**src/rtl/adc_sample_packer_pkg.sv**
```systemverilog
// Shared definitions for the ADC sample packer: FSM state encoding, word
// geometry and the bit positions of the status flags in a packed word.
package adc_sample_packer_pkg;

  localparam int WORD_W           = 32;
  localparam int SAMPLE_W         = 10;
  localparam int SAMPLES_PER_WORD = 3;
  localparam int SLOT_W           = 2;
  localparam int OR_BIT           = 30;
  localparam int TRIG_BIT         = 31;

  typedef enum logic [1:0] {
    ST_IDLE    = 2'd0,
    ST_CAPTURE = 2'd1,
    ST_DONE    = 2'd2
  } state_t;

  // Position a sample in its slot field of a word; other bits are zero.
  function automatic logic [WORD_W-1:0] place_sample(input logic [SLOT_W-1:0] slot,
                                                     input logic [SAMPLE_W-1:0] sample);
    logic [WORD_W-1:0] w;
    w = WORD_W'(sample) << (SAMPLE_W * int'(slot));
    return w;
  endfunction

endpackage

```
**src/rtl/adc_sample_packer_if.sv**
```systemverilog
// Word stream from the packer to the DDR write FIFO.
//   word_o       : packed word, meaningful only while word_valid_o is high
//   word_valid_o : one-cycle strobe, one per word
//   word_full_i  : downstream FIFO full
// Handshake: this is a push-only stream. word_valid_o is never held back by
// word_full_i because the ADC cannot stall; a word strobed while
// word_full_i is high is dropped by the receiver and the master records it.
interface adc_sample_packer_if;
  import adc_sample_packer_pkg::*;

  logic [WORD_W-1:0] word_o;
  logic              word_valid_o;
  logic              word_full_i;

  modport master (output word_o, output word_valid_o, input word_full_i);
  modport slave  (input word_o, input word_valid_o, output word_full_i);
endinterface

```
**src/rtl/adc_sample_packer_word_pack.sv**
```systemverilog
// Packing datapath: slot index, word under construction (samples plus the
// accumulated over-range and slot0 trigger flags) and the output word
// register with its one-cycle valid strobe.
// Ports:
//   clear_i  : capture start, restart at slot0 with an empty word
//   take_i   : store sample_i/or_i/trig_i in the current slot this edge
//   last_i   : the sample being taken is the last of the capture
//   flush_i  : abort, emit any partial word without taking a sample
//   word_o / word_valid_o : completed word, valid the cycle after its
//                           final sample edge
module adc_word_pack
  import adc_sample_packer_pkg::*;
(
  input  logic                clk,
  input  logic                reset,
  input  logic                clear_i,
  input  logic                take_i,
  input  logic                last_i,
  input  logic                flush_i,
  input  logic [SAMPLE_W-1:0] sample_i,
  input  logic                or_i,
  input  logic                trig_i,
  output logic [WORD_W-1:0]   word_o,
  output logic                word_valid_o
);

  localparam logic [SLOT_W-1:0] LAST_SLOT = SLOT_W'(SAMPLES_PER_WORD - 1);

  logic [SLOT_W-1:0] slot_q, slot_d;
  logic [WORD_W-1:0] pack_q, pack_d;
  logic [WORD_W-1:0] word_q, word_d;
  logic              valid_q, valid_d;
  logic [WORD_W-1:0] merged;

  always_comb begin
    // pack_q is always empty at slot0, so OR-ing in the new sample is enough.
    merged         = pack_q | place_sample(slot_q, sample_i);
    merged[OR_BIT] = pack_q[OR_BIT] | or_i;
    if (slot_q == '0) merged[TRIG_BIT] = trig_i;

    slot_d  = slot_q;
    pack_d  = pack_q;
    word_d  = word_q;
    valid_d = 1'b0;

    if (clear_i) begin
      slot_d = '0;
      pack_d = '0;
    end else if (take_i) begin
      if (slot_q == LAST_SLOT || last_i) begin
        word_d  = merged;
        valid_d = 1'b1;
        slot_d  = '0;
        pack_d  = '0;
      end else begin
        pack_d = merged;
        slot_d = slot_q + SLOT_W'(1);
      end
    end else if (flush_i && slot_q != '0) begin
      word_d  = pack_q;
      valid_d = 1'b1;
      slot_d  = '0;
      pack_d  = '0;
    end
  end

  always_ff @(posedge clk or posedge reset) begin
    if (reset) begin
      slot_q  <= '0;
      pack_q  <= '0;
      word_q  <= '0;
      valid_q <= 1'b0;
    end else begin
      slot_q  <= slot_d;
      pack_q  <= pack_d;
      word_q  <= word_d;
      valid_q <= valid_d;
    end
  end

  assign word_o       = word_q;
  assign word_valid_o = valid_q;

endmodule

```
**src/rtl/adc_sample_packer.sv**
```systemverilog
// ADC sample packer: captures one 10-bit sample per clock while a capture
// runs, packs three per 32-bit word (bit 30 over-range, bit 31 trigger),
// stops after max_samples_i samples and flags dropped words.
// Ports:
//   clk, reset       : sample clock, async active-high reset
//   adc_data_i/adc_or_i/trig_status_i : current sample and its flags
//   capture_go_i     : level, runs a capture until capture_done_o
//   max_samples_i    : samples per capture, latched at capture start
//   wr_if            : word stream to the write FIFO (master side)
//   capture_done_o   : level, capture completed
//   overflow_o       : sticky, a word was dropped in this capture
//   sample_cnt_o     : samples taken in the current/last capture
//   state_dbg_o      : current FSM state
module adc_sample_packer
  import adc_sample_packer_pkg::*;
#(
  parameter int CNT_WIDTH = 24
) (
  input  logic                 clk,
  input  logic                 reset,
  input  logic [SAMPLE_W-1:0]  adc_data_i,
  input  logic                 adc_or_i,
  input  logic                 trig_status_i,
  input  logic                 capture_go_i,
  input  logic [CNT_WIDTH-1:0] max_samples_i,
  adc_sample_packer_if.master  wr_if,
  output logic                 capture_done_o,
  output logic                 overflow_o,
  output logic [CNT_WIDTH-1:0] sample_cnt_o,
  output state_t               state_dbg_o
);

  state_t               state_q, state_d;
  logic [CNT_WIDTH-1:0] max_q, max_d;
  logic [CNT_WIDTH-1:0] cnt_q, cnt_d;
  logic                 done_q, done_d;
  logic                 ovf_q, ovf_d;

  logic [CNT_WIDTH-1:0] cnt_inc;
  logic                 last;
  logic                 take, flush, clear;
  logic [WORD_W-1:0]    word;
  logic                 word_valid;

  always_comb begin
    state_d = state_q;
    max_d   = max_q;
    cnt_d   = cnt_q;
    done_d  = done_q;
    ovf_d   = ovf_q;
    take    = 1'b0;
    flush   = 1'b0;
    clear   = 1'b0;
    cnt_inc = cnt_q + CNT_WIDTH'(1);
    last    = (cnt_inc == max_q);

    case (state_q)
      ST_IDLE: begin
        if (capture_go_i) begin
          if (max_samples_i != '0) begin
            max_d   = max_samples_i;
            cnt_d   = '0;
            ovf_d   = 1'b0;
            clear   = 1'b1;
            state_d = ST_CAPTURE;
          end else begin
            state_d = ST_DONE;
            done_d  = 1'b1;
          end
        end
      end
      ST_CAPTURE: begin
        // Dropping go takes priority over the sample, even the last one.
        if (!capture_go_i) begin
          flush   = 1'b1;
          state_d = ST_IDLE;
        end else begin
          take = 1'b1;
          if (cnt_q != max_q) cnt_d = cnt_inc;
          if (last) begin
            state_d = ST_DONE;
            done_d  = 1'b1;
          end
        end
      end
      ST_DONE: begin
        if (!capture_go_i) begin
          state_d = ST_IDLE;
          done_d  = 1'b0;
        end
      end
      default: state_d = ST_IDLE;
    endcase

    // A drop seen on the capture-start cycle belongs to the previous capture.
    if (word_valid && wr_if.word_full_i && !clear) ovf_d = 1'b1;
  end

  always_ff @(posedge clk or posedge reset) begin
    if (reset) begin
      state_q <= ST_IDLE;
      max_q   <= '0;
      cnt_q   <= '0;
      done_q  <= 1'b0;
      ovf_q   <= 1'b0;
    end else begin
      state_q <= state_d;
      max_q   <= max_d;
      cnt_q   <= cnt_d;
      done_q  <= done_d;
      ovf_q   <= ovf_d;
    end
  end

  adc_word_pack u_word_pack (
    .clk          (clk),
    .reset        (reset),
    .clear_i      (clear),
    .take_i       (take),
    .last_i       (last),
    .flush_i      (flush),
    .sample_i     (adc_data_i),
    .or_i         (adc_or_i),
    .trig_i       (trig_status_i),
    .word_o       (word),
    .word_valid_o (word_valid)
  );

  assign wr_if.word_o       = word;
  assign wr_if.word_valid_o = word_valid;
  assign capture_done_o     = done_q;
  assign overflow_o         = ovf_q;
  assign sample_cnt_o       = cnt_q;
  assign state_dbg_o        = state_q;

endmodule
```
**src/flat_wrapper.sv**
```systemverilog
// flat-port wrapper written by rule: the top's interface ports become plain ports
module adc_sample_packer_flat import adc_sample_packer_pkg::*;
#(
  parameter int CNT_WIDTH = 24
)
  (clk, reset, adc_data_i, adc_or_i, trig_status_i, capture_go_i, max_samples_i, capture_done_o, overflow_o, sample_cnt_o, state_dbg_o, wr_if_word_o, wr_if_word_valid_o, wr_if_word_full_i);
  adc_sample_packer_if wr_if_i ();
  input  logic clk;
  input  logic reset;
  input  logic [SAMPLE_W-1:0] adc_data_i;
  input  logic adc_or_i;
  input  logic trig_status_i;
  input  logic capture_go_i;
  input  logic [CNT_WIDTH-1:0] max_samples_i;
  output logic capture_done_o;
  output logic overflow_o;
  output logic [CNT_WIDTH-1:0] sample_cnt_o;
  output state_t state_dbg_o;
  output wire logic [$bits(wr_if_i.word_o)-1:0] wr_if_word_o;
  output wire logic [$bits(wr_if_i.word_valid_o)-1:0] wr_if_word_valid_o;
  input wire logic [$bits(wr_if_i.word_full_i)-1:0] wr_if_word_full_i;
  assign wr_if_word_o = wr_if_i.word_o;
  assign wr_if_word_valid_o = wr_if_i.word_valid_o;
  assign wr_if_i.word_full_i = wr_if_word_full_i;
  adc_sample_packer #(.CNT_WIDTH(CNT_WIDTH)) u_core (.clk(clk), .reset(reset), .adc_data_i(adc_data_i), .adc_or_i(adc_or_i), .trig_status_i(trig_status_i), .capture_go_i(capture_go_i), .max_samples_i(max_samples_i), .wr_if(wr_if_i), .capture_done_o(capture_done_o), .overflow_o(overflow_o), .sample_cnt_o(sample_cnt_o), .state_dbg_o(state_dbg_o));
endmodule
```
**config.mk**
```make
export PLATFORM = ihp-sg13g2
export DESIGN_NAME = adc_sample_packer_flat
export DESIGN_NICKNAME = d
export VERILOG_FILES = /design/src/rtl/adc_sample_packer_pkg.sv /design/src/rtl/adc_sample_packer_if.sv /design/src/rtl/adc_sample_packer_word_pack.sv /design/src/rtl/adc_sample_packer.sv /design/src/flat_wrapper.sv
export SDC_FILE = /design/constraint.sdc
export NUM_CORES = 1
export LEC_CHECK = 0
export ABC_CLOCK_PERIOD_IN_PS = 5580
export BUFFER_PORTS_ARGS = -buffer_cell sg13g2_buf_2
export CORE_MARGIN = 20
export CORE_UTILIZATION = 48
export DETAILED_ROUTE_END_ITERATION = 10
export PLACE_DENSITY = 0.7
export SLEW_MARGIN = 20
export SYNTH_ARGS = -nofsm -noshare
export SYNTH_HDL_FRONTEND = slang
export SYNTH_SLANG_ARGS = --single-unit
```
**constraint.sdc**
```tcl
create_clock -name clk -period 5.58 [get_ports clk]
set_clock_uncertainty 0.05 [all_clocks]
set_input_delay 1.395 -clock clk [delete_from_list [all_inputs] [get_ports clk]]
set_output_delay 1.395 -clock clk [all_outputs]
set_load 0.05 [all_outputs]
```
* Word level (Yosys, flattened, before mapping)
Index checks and enable logic that the tools add are counted.
** Storage, ports and cells
- Register bits after elaboration :: 119
- Latch bits :: 0
- RAM bits :: 0
- ROM bits :: 0
- Input port bits :: 40
- Output and inout bits :: 61
- Word-level logic and storage cells :: 96
- Memories :: 0
** Operators by class
- Add/subtract/negate cells :: 2
- $mul :: 1
- Div/mod/pow operators :: 0
- Magnitude comparators :: 0
- Equality and inequality tests :: 14
- Shift operators :: 1
- Mux-type cells :: 44
- Bitwise operators :: 3
- Reductions and logical operators :: 22
** Operator list (count)
- 32-bit 2-to-1 mux :: 7
- 24-bit 2-to-1 mux :: 4
- 24-bit case mux with 2 select lines :: 1
- 32-bit bitwise OR :: 1
- 10-bit by 32-bit << shifter with 32-bit output :: 1
- 24-bit by 1-bit adder with 24-bit output (second input constant) :: 1
- 24-bit equality test :: 1
- 24-bit inequality test :: 1
- 24-bit nonzero test :: 1
- 1-bit 2-to-1 mux :: 21
- 2-bit 2-to-1 mux :: 9
- 2-bit inequality test (second input constant) :: 6
- 3-bit AND reduction :: 4
- 2-bit nonzero test :: 6
- 2-bit case mux with 3 select lines :: 1
- 6-bit AND reduction :: 1
- 3-bit nonzero test :: 2
- 3-bit by 2-bit multiplier with 5-bit output (first input constant) :: 1
- 5-bit AND reduction :: 1
- 2-bit equality test (second input constant) :: 2
- 2-bit logical NOT :: 2
- 2-bit by 1-bit inequality test with 1-bit output (second input constant) :: 2
- 1-bit logical AND :: 3
- 3-bit inequality test (second input constant) :: 1
- other kinds (7) :: 7

* Depth between registers and ports, before layout
Gate-level depths: netlist (run 1).
- Word-level depth :: 8
- Mapped depth :: 14
- Mapped depth without buffers :: 8

* Cells and area by module
From an unflattened synthesis (run 1), not the netlist that was laid out.
** Second synthesis, totals
- Cell total of the unflattened synthesis :: 637
- Area, all modules :: 11584.7 µm²
** Modules (own cells, without submodules)
- adc_sample_packer :: times used 1, cells each 400, area an instance 6326.6 µm², sequential area each 2547.4 µm²
- adc_word_pack :: times used 1, cells each 237, area an instance 5258.1 µm², sequential area each 3282.2 µm²

* Worst setup path after synthesis (run 1)
OpenSTA, ideal clock, no wires.
- Kind :: input-to-reg
- From :: in max_samples_i[18]
- To :: reg u_core.cnt_q[3] (netlist: u_core.sample_cnt_o[3])
- Library setup time :: 0.122 ns
- Data arrival time :: 2.447 ns
- Required time :: 5.408 ns
- Setup slack :: 2.961 ns
- Stages on the path :: 9
- Buffers on the path :: 1
- Cell sequence :: nor4_1 > nand4_1 > nor2_1 > a21oi_1 > nand2_1 > buf_1 > nor2_1 > xnor2_1 > nor2_1
** Between the ends
- Word-level cells in the longest chain between the ends :: 3
** RTL lines
- start: declaration :: line flat_wrapper.sv:14 : input logic [CNT_WIDTH-1:0] max_samples_i;
- 24-bit nonzero test :: line adc_sample_packer.sv:60 : if (max_samples_i != '0) begin
- 2-bit by 1-bit inequality test with 1-bit output (no source line)
- 5-bit AND reduction (no source line)
- end signal: assignment :: line adc_sample_packer.sv:109 : cnt_q <= cnt_d;
- end: declaration :: line adc_sample_packer.sv:35 : logic [CNT_WIDTH-1:0] cnt_q, cnt_d;
No other way between the ends.
A chain may end at the register's enable or synchronous reset.

* Worst setup path after layout (run 1)
- From :: reg u_core.cnt_q[3] (netlist: u_core.sample_cnt_o[3])
- To :: reg u_core.u_word_pack.word_q[5] (netlist: u_core.u_word_pack.word_o[5])
** Between the ends
- Word-level cells in the longest chain between the ends :: 5
** RTL lines
- 24-bit by 1-bit adder with 24-bit output :: line adc_sample_packer.sv:54 : cnt_inc = cnt_q + CNT_WIDTH'(1);
- 24-bit equality test :: line adc_sample_packer.sv:55 : last = (cnt_inc == max_q);
- 1-bit logical OR :: line adc_sample_packer_word_pack.sv:50 : if (slot_q == LAST_SLOT || last_i) begin
- 2-bit inequality test (no source line)
- 3-bit AND reduction (no source line)
- end signal: assignment :: line adc_sample_packer_word_pack.sv:76 : word_q <= word_d;
- end: declaration :: line adc_sample_packer_word_pack.sv:31 : logic [WORD_W-1:0] word_q, word_d;
No other way between the ends.

==> summary.txt, run 1 <==
Finish
  – Share of cells above drive strength 1: 18.8%
  – Final #Nets: between 800 and 900
  – Cell area after layout: between 10000 and 15000 µm²
  – Non-Filler Instances: 803
  – Area Overhead vs Synth: 20.1%
  – ANT cells: 0

Synth
  – Mean Syn Cell Area: 17.9 µm²
  – Yosys top cell by area: dfrbpq_1
  – Register area share after synthesis: 51.0%
  – Top-count cell post-synth: dfrbpq_1
  – Synth Instances: approximately 640
  – Cell area after synthesis: ~11000 µm²
  – Warnings, synthesis: 1
  – Leading cell types by count after synthesis: dfrbpq_1 (119), mux2_1 (57), o21ai_1 (54)
  – Top-area cell type share of the netlist area: 51.0%
  – Ys flop type: dfrbpq_1
  – Top post-synthesis cells by area: dfrbpq_1 (51%), mux2_1 (9.0%), o21ai_1 (4.3%)
  – Mapped Nets: 679
  – Post-synthesis cell type count: 31
  – FF+latch count, synth: around 120

Critical path
  – Worst Path Required: between 5000 and 6000 ps
  – Worst-path cell chain: nand4_1 -> nor4_2 -> nand4_1 -> mux2_1 -> a22oi_1 -> nand4_1 -> o21ai_1 -> buf_1 -> buf_1 -> mux2_1
  – Arrival @ worst endpoint: 3640 ps
  – Slowest stage delay, CP: 450 ps
  – Crit Path Max Fanout: 8
  – Classification of the worst setup path: reg -> reg
  – Worst path top cell family by delay: simple AND/OR/NAND/NOR gates
  – Setup crit end kind: flip-flop
  – CP startpoint kind: flip-flop
  – Most Frequent Cell on Critical Path: nand4_1
  – Slowest stage cell, crit path: o21ai_1
  – CP Buf/Inv Count: 2

Clock tree
  – CTS H-tree lvls: 5
  – Clock sink count: approximately 120
  – CTS Buffer Depth: 3
  – Post-CTS Hold Buffers: 0
  – Post-CTS Setup Inserts: 0
  – Num CTS Buffers: 49
  – CTS root buffer: buf_8
  – CTS tree: done
  – Clock-pin slew on the worst setup and hold paths: ~20 ps
  – Worst skew pair latency: 360 ps
  – Post_cts resized: 0

Place
  – DP Area: between 10000 and 15000 µm²
  – Place WS: 2020 ps
  – Dpl cells: around 750
  – DPL Wire Length: 18400 µm
  – Gpl congestion: 0.515
  – IO buf count: 100

Detailed routing
  – Via count: about 5.3k
  – TritonRoute pass-1 iters: 4
  – DR WL/cell: between 30 and 40 µm
  – # DRC: 0
  – Final antenna-violating net count: 0
  – Vias/cell: around 6.5
  – Routed WL: between 20000 and 25000 µm
  – 1st-iter DRT viols: 351

Timing
  – RSZ-0062 raised after global routing: no
  – Max_slew headroom: a little under 80%
  – Period minus WS final: around 3500 ps
  – Achievable clock frequency: about 0.29 GHz
  – Final period util: around 62%
  – Final WS setup: roughly 2100 ps
  – Setup TNS Final: 0 ps
  – Hold Slack: 221 ps
  – Worst-Margin Slew: 513 ps
  – # setup viols final: 0
  – Final Hold Vio Count: 0
  – Pins over their fanout limit: 1
  – Fin. max-slew vios: 0

Die
  – Tap Count: 0
  – Die Ht: approximately 190 µm
  – Die area: 37800 µm²
  – # rows: 40
  – Core box area: roughly 23000 µm²
  – Io pins: ~100
  – Initial Util: roughly half
  – Die X: between 150 and 200 µm

Pwr
  – Leak: ~700 nW
  – VDD IR max: between 1000 and 1500 µV
  – Power per cell area: 201 nW/µm²

Status
  – Failing checks: fanout limit
  – Status: finished, violations left

GRT
  – Initial antenna violation count: 0
  – Largest net degree at the start of global routing: 17
  – Global-route wire length before repair: around 37000 µm
  – Gr ovfl total: 0
  – Vias in the first global route: between 5k and 6k
  – Total track usage: 8.74%

Flow run
  – Maximum Capacitance Violations: 0

Hold path
  – Hold WC Path Type: reg -> reg
layer usage:
metal | track usage (%) | share of wire, % | wire (µm)
Metal2 | 20.9 | 49 | 11900
Metal3 | 14.7 | 48 | 11500
Metal4 | 0.0358 | 2.9 | 706
Metal5 | 0 | 0.021 | 5
cell type report:
cell class,instances,area [µm²]
clock inverter,9,49.0
sequential,119,5830
timing repair buffer,155,1310
multi-input combinational,430,4820
fill,1189,9570
clock buffer,49,1500
inverter,41,223
final timing paths:
path / slack, ps / to / cells past startpoint / start
setup / recovery: 2130 / u_core.u_word_pack.word_o[5] / 10 / u_core.sample_cnt_o[3]
hold / removal: 220 / u_core.u_word_pack.pack_q[21] / 1 / u_core.u_word_pack.pack_q[21]
setup reg to reg: 2130 / u_core.u_word_pack.word_o[5] / 10 / u_core.sample_cnt_o[3]
hold reg to reg: 220 / u_core.u_word_pack.pack_q[21] / 1 / u_core.u_word_pack.pack_q[21]
max in group asynchronous: 2890 / u_core.u_word_pack.word_o[19] / 7 / reset
min in group asynchronous: 1340 / u_core.sample_cnt_o[21] / 2 / reset
flip-flops by register name, indices dropped and copies added, names as in the netlist:
signal,flops
u_core.max_q,24
u_core.u_word_pack.word_o,32
u_core.state_dbg_o,2
u_core.u_word_pack.slot_q,2
u_core.u_word_pack.pack_q,32
u_core.u_word_pack.word_valid_o,1
u_core.capture_done_o,1
u_core.overflow_o,1
u_core.sample_cnt_o,24
logic make-up (layout without fill, tap and decap cells):
group | count (synthesis) | count (layout) | share of synthesized area, %
xor+xnor | 37 | 37 | 4.70
compound gates | 128 | 128 | 11.7
buf+inv | 90 | 254 | 6.89
flops | 119 | 119 | 51.0
mux | 57 | 57 | 9.05
simple gates | 208 | 208 | 16.7
through the flow:
stage / power, W / util (%)
detailed placement: 0.00159 / 52.3
global placement: 0.00158 / 52.3
floorplan: 0.00150 / -
finish: 0.00276 / 58.9
CTS: 0.00277 / 58.9
global route: 0.00284 / 58.9
layout by cell type (no fill, tap or decap), types with 8 or more instances in the layout:
master	netlist	layout
buf_2	8	100
nor3_1	11	11
nand2b_1	9	9
nor2b_1	19	19
a21o_1	35	35
xnor2_1	25	25
nand2_1	32	32
nand4_1	13	13
nand3_1	34	34
a22oi_1	10	10
buf_8	4	33
and2_1	8	8
nor4_1	14	14
buf_16	3	16
dfrbpq_1	119	119
o21ai_1	54	54
buf_1	32	55
nor2_1	44	44
inv_1	41	50
a21oi_1	24	24
mux2_1	57	57
xor2_1	12	12
where the power goes:
group	internal [W]	total [W]	switching (W)
Clock	0.000852	0.00118	0.000331
Sequential	0.00126	0.00130	0.0000374
Combinational	0.000107	0.000281	0.000173
Note: power is estimated with default switching activity, not from simulation.
==> run 2, diff against run 1 <==
Settings changed: ABC_CLOCK_PERIOD_IN_PS 5580 to 3030, PLACE_DENSITY 0.7 to 0.73.
Clock period 5.58 ns to 3.03 ns, I/O delays scaled along.
==> summary.txt, run 2 (synthesized netlist as in run 1, its figures left out) <==
Status
  – Status: finished, violations left
  – Failing checks: fanout limit

GRT
  – Vias in the first global route: 5471 (+2.4%)
  – Total track usage: 8.74% (about the same)
  – Top Usage Layer GRT: Metal2
  – Initial antenna violation count: 0 (unchanged)
  – Global-route wire length before repair: 37700 µm (+0.65%)
  – Grt Metal2 use: 20.7% (-0.19 points)
  – Largest net degree at the start of global routing: 17 (unchanged)
  – Metal3 Usage GRT: 14.7% (+0.028 points)
  – Gr ovfl total: 0 (unchanged)
  – Routing usage on Metal4: 0.203% (+0.17 points)

Pwr
  – Combinational cell fraction of total power: 10.4% (+0.2 points)
  – VDD IR max: 7640 µV (+410%)
  – Clk network pwr share: 42.7% (-0.2 points)
  – P_sw: 0.000995 W (+84%)
  – Leak: 686 nW (-1.9%)
  – Int Power: 0.00409 W (+84%)
  – Sequential power share: 46.9% (about the same)
  – Power per cell area: 368 nW/µm² (+83%)
  – Switching Fraction: 19.6% (-0.053 points)

Timing
  – Fin. max-slew vios: 0 (unchanged)
  – Achievable clock frequency: 0.366 GHz (+26%)
  – Setup TNS Final: 0 ps (unchanged)
  – Worst-Margin Slew: 383 ps (-130 ps)
  – Final Hold Vio Count: 0 (unchanged)
  – RSZ-0062 raised after global routing: no
  – # setup viols final: 0 (unchanged)
  – Max_slew headroom: 84.7% (+5.2 points)
  – Final period util: 90.1% (+28 points)
  – Period minus WS final: 2730 ps (-723 ps)
  – Pins over their fanout limit: 1 (unchanged)

Clock tree
  – CTS H-tree lvls: 5 (unchanged)
  – Clock-pin slew on the worst setup and hold paths: 20 ps (about the same)
  – Post-CTS Hold Buffers: 0 (unchanged)
  – Worst skew pair latency: 360 ps (about the same)
  – CTS tree: done
  – CTS root buffer: buf_8
  – Post_cts resized: 0 (unchanged)
  – Post-CTS Setup Inserts: 0 (unchanged)
  – CTS Buffer Depth: 3 (unchanged)
  – Num CTS Buffers: 49 (unchanged)
  – Clock sink count: 119 (unchanged)

Finish
  – Most frequent cells in the layout: dfrbpq_1 (119), buf_2 (101), buf_1 (63)
  – Commonest non-fill, non-tap cell in the layout: dfrbpq_1
  – Area Overhead vs Synth: 20.9%
  – Filler cell count: 1210 (+1.8%)
  – Cell area after layout: 13800 µm² (+0.67%)
  – Final #Nets: 846 (+1.2%)
  – Multi-input gate area: 4820 µm² (unchanged)
  – Non-Filler Instances: 813 (+1.2%)
  – Storage element area: 5830 µm² (unchanged)
  – ANT cells: 0 (unchanged)
  – Share of cells above drive strength 1: 18.9% (+0.14 points)

Critical path
  – Worst Path Required: 3220 ps (-2550 ps)
  – CP startpoint kind: flip-flop
  – Crit Path Max Fanout: 8 (unchanged)
  – Classification of the worst setup path: reg -> reg
  – Setup crit end kind: flip-flop
  – Arrival @ worst endpoint: 2920 ps (-720 ps)
  – R2r startpoint: u_core.sample_cnt_o[3]
  – CP startpoint: u_core.sample_cnt_o[3]

Detailed routing
  – 1st-iter DRT viols: 247 (-30%)
  – TritonRoute pass-1 iters: 4 (unchanged)
  – Vias/cell: 6.50 (-0.65%)
  – Via count: 5281 (+0.59%)
  – Final antenna-violating net count: 0 (unchanged)
  – DR WL/cell: 30.1 µm (-0.22%)
  – # DRC: 0 (unchanged)
  – Routed WL: 24400 µm (+1.0%)

Die
  – Tap Count: 0 (unchanged)
  – Io pins: 101 (unchanged)
  – Die Ht: 194 µm (unchanged)
  – Initial Util: 49.1% (unchanged)
  – Die X: 194 µm (unchanged)
  – # rows: 40 (unchanged)
  – Core box area: 23300 µm² (unchanged)
  – Die area: 37800 µm² (unchanged)

Place
  – Gpl congestion: 0.523 (+1.5%)
  – DPL Wire Length: 18900 µm (+2.6%)
  – IO buf count: 100 (unchanged)
  – Dpl cells: 755 (+1.3%)
  – DP Area: 12300 µm² (+0.76%)

Flow run
  – Maximum Capacitance Violations: 0 (unchanged)

Hold path
  – Hold WC Path Type: reg -> reg
  – Hold Path Origin: u_core.u_word_pack.pack_q[20]
-- run 2: area by class of cell --
cell class,instances,share of cell area (%)
Clock buffer,49,10.9
Clock inverter,9,0.354
Inverter,41,1.63
Multi-Input combinational cell,430,34.9
Sequential cell,119,42.2
Timing Repair Buffer,165,10.1
-- run 2: metrics by stage --
step                setup WS, ps  utilization (%)  hold slack [ps]  total power [W]
finish                       300             59.3              227          0.00509
global route                 103             59.3              233          0.00525
CTS                          353             59.3              227          0.00511
detailed placement           356             52.7              216          0.00293
global placement             460             52.7              215          0.00292
floorplan                    674                -              206          0.00276
-- run 2: power by group through the flow --
stage / Sequential, W / Clock (W) / Combinational, W
2_1_floorplan: 0.00252 / 0 / 0.000243
3_3_place_gp: 0.00240 / 0 / 0.000518
3_5_place_dp: 0.00240 / 0 / 0.000528
4_1_cts: 0.00239 / 0.00219 / 0.000531
5_1_grt: 0.00240 / 0.00228 / 0.000568
6_report: 0.00239 / 0.00217 / 0.000527
-- run 2: worst paths after layout --
kind	end	slack [ps]	cells after the start
worst max-delay path	u_core.u_word_pack.pack_q[12]	300	13
worst min-delay path	u_core.u_word_pack.pack_q[20]	230	1
worst max register to register	u_core.u_word_pack.pack_q[12]	300	13
worst min register to register	u_core.u_word_pack.pack_q[20]	230	1
max in group asynchronous	u_core.max_q[10]	1590	5
min in group asynchronous	u_core.u_word_pack.word_o[30]	620	2
-- run 2: per-layer routing --
metal	wire length, µm	vias to the layer above	part of all wire (%)
Metal4	954	8	3.9
Metal5	130	-	0.53
Metal3	11800	163	48
Metal2	11600	2455	47
Metal1	-	2655	-
-- run 2: worst max-delay path, cell delays in order, from the launching register on --
cell and delay [ps]:
dfrbpq_1 230, nand4_1 320, nor4_2 320, buf_1 220, nand4_1 210, xnor2_1 150, nor4_2 170, nand4_1 170
buf_1 180, buf_1 170, buf_1 140, buf_1 150, nand3_1 70, o21ai_1 60
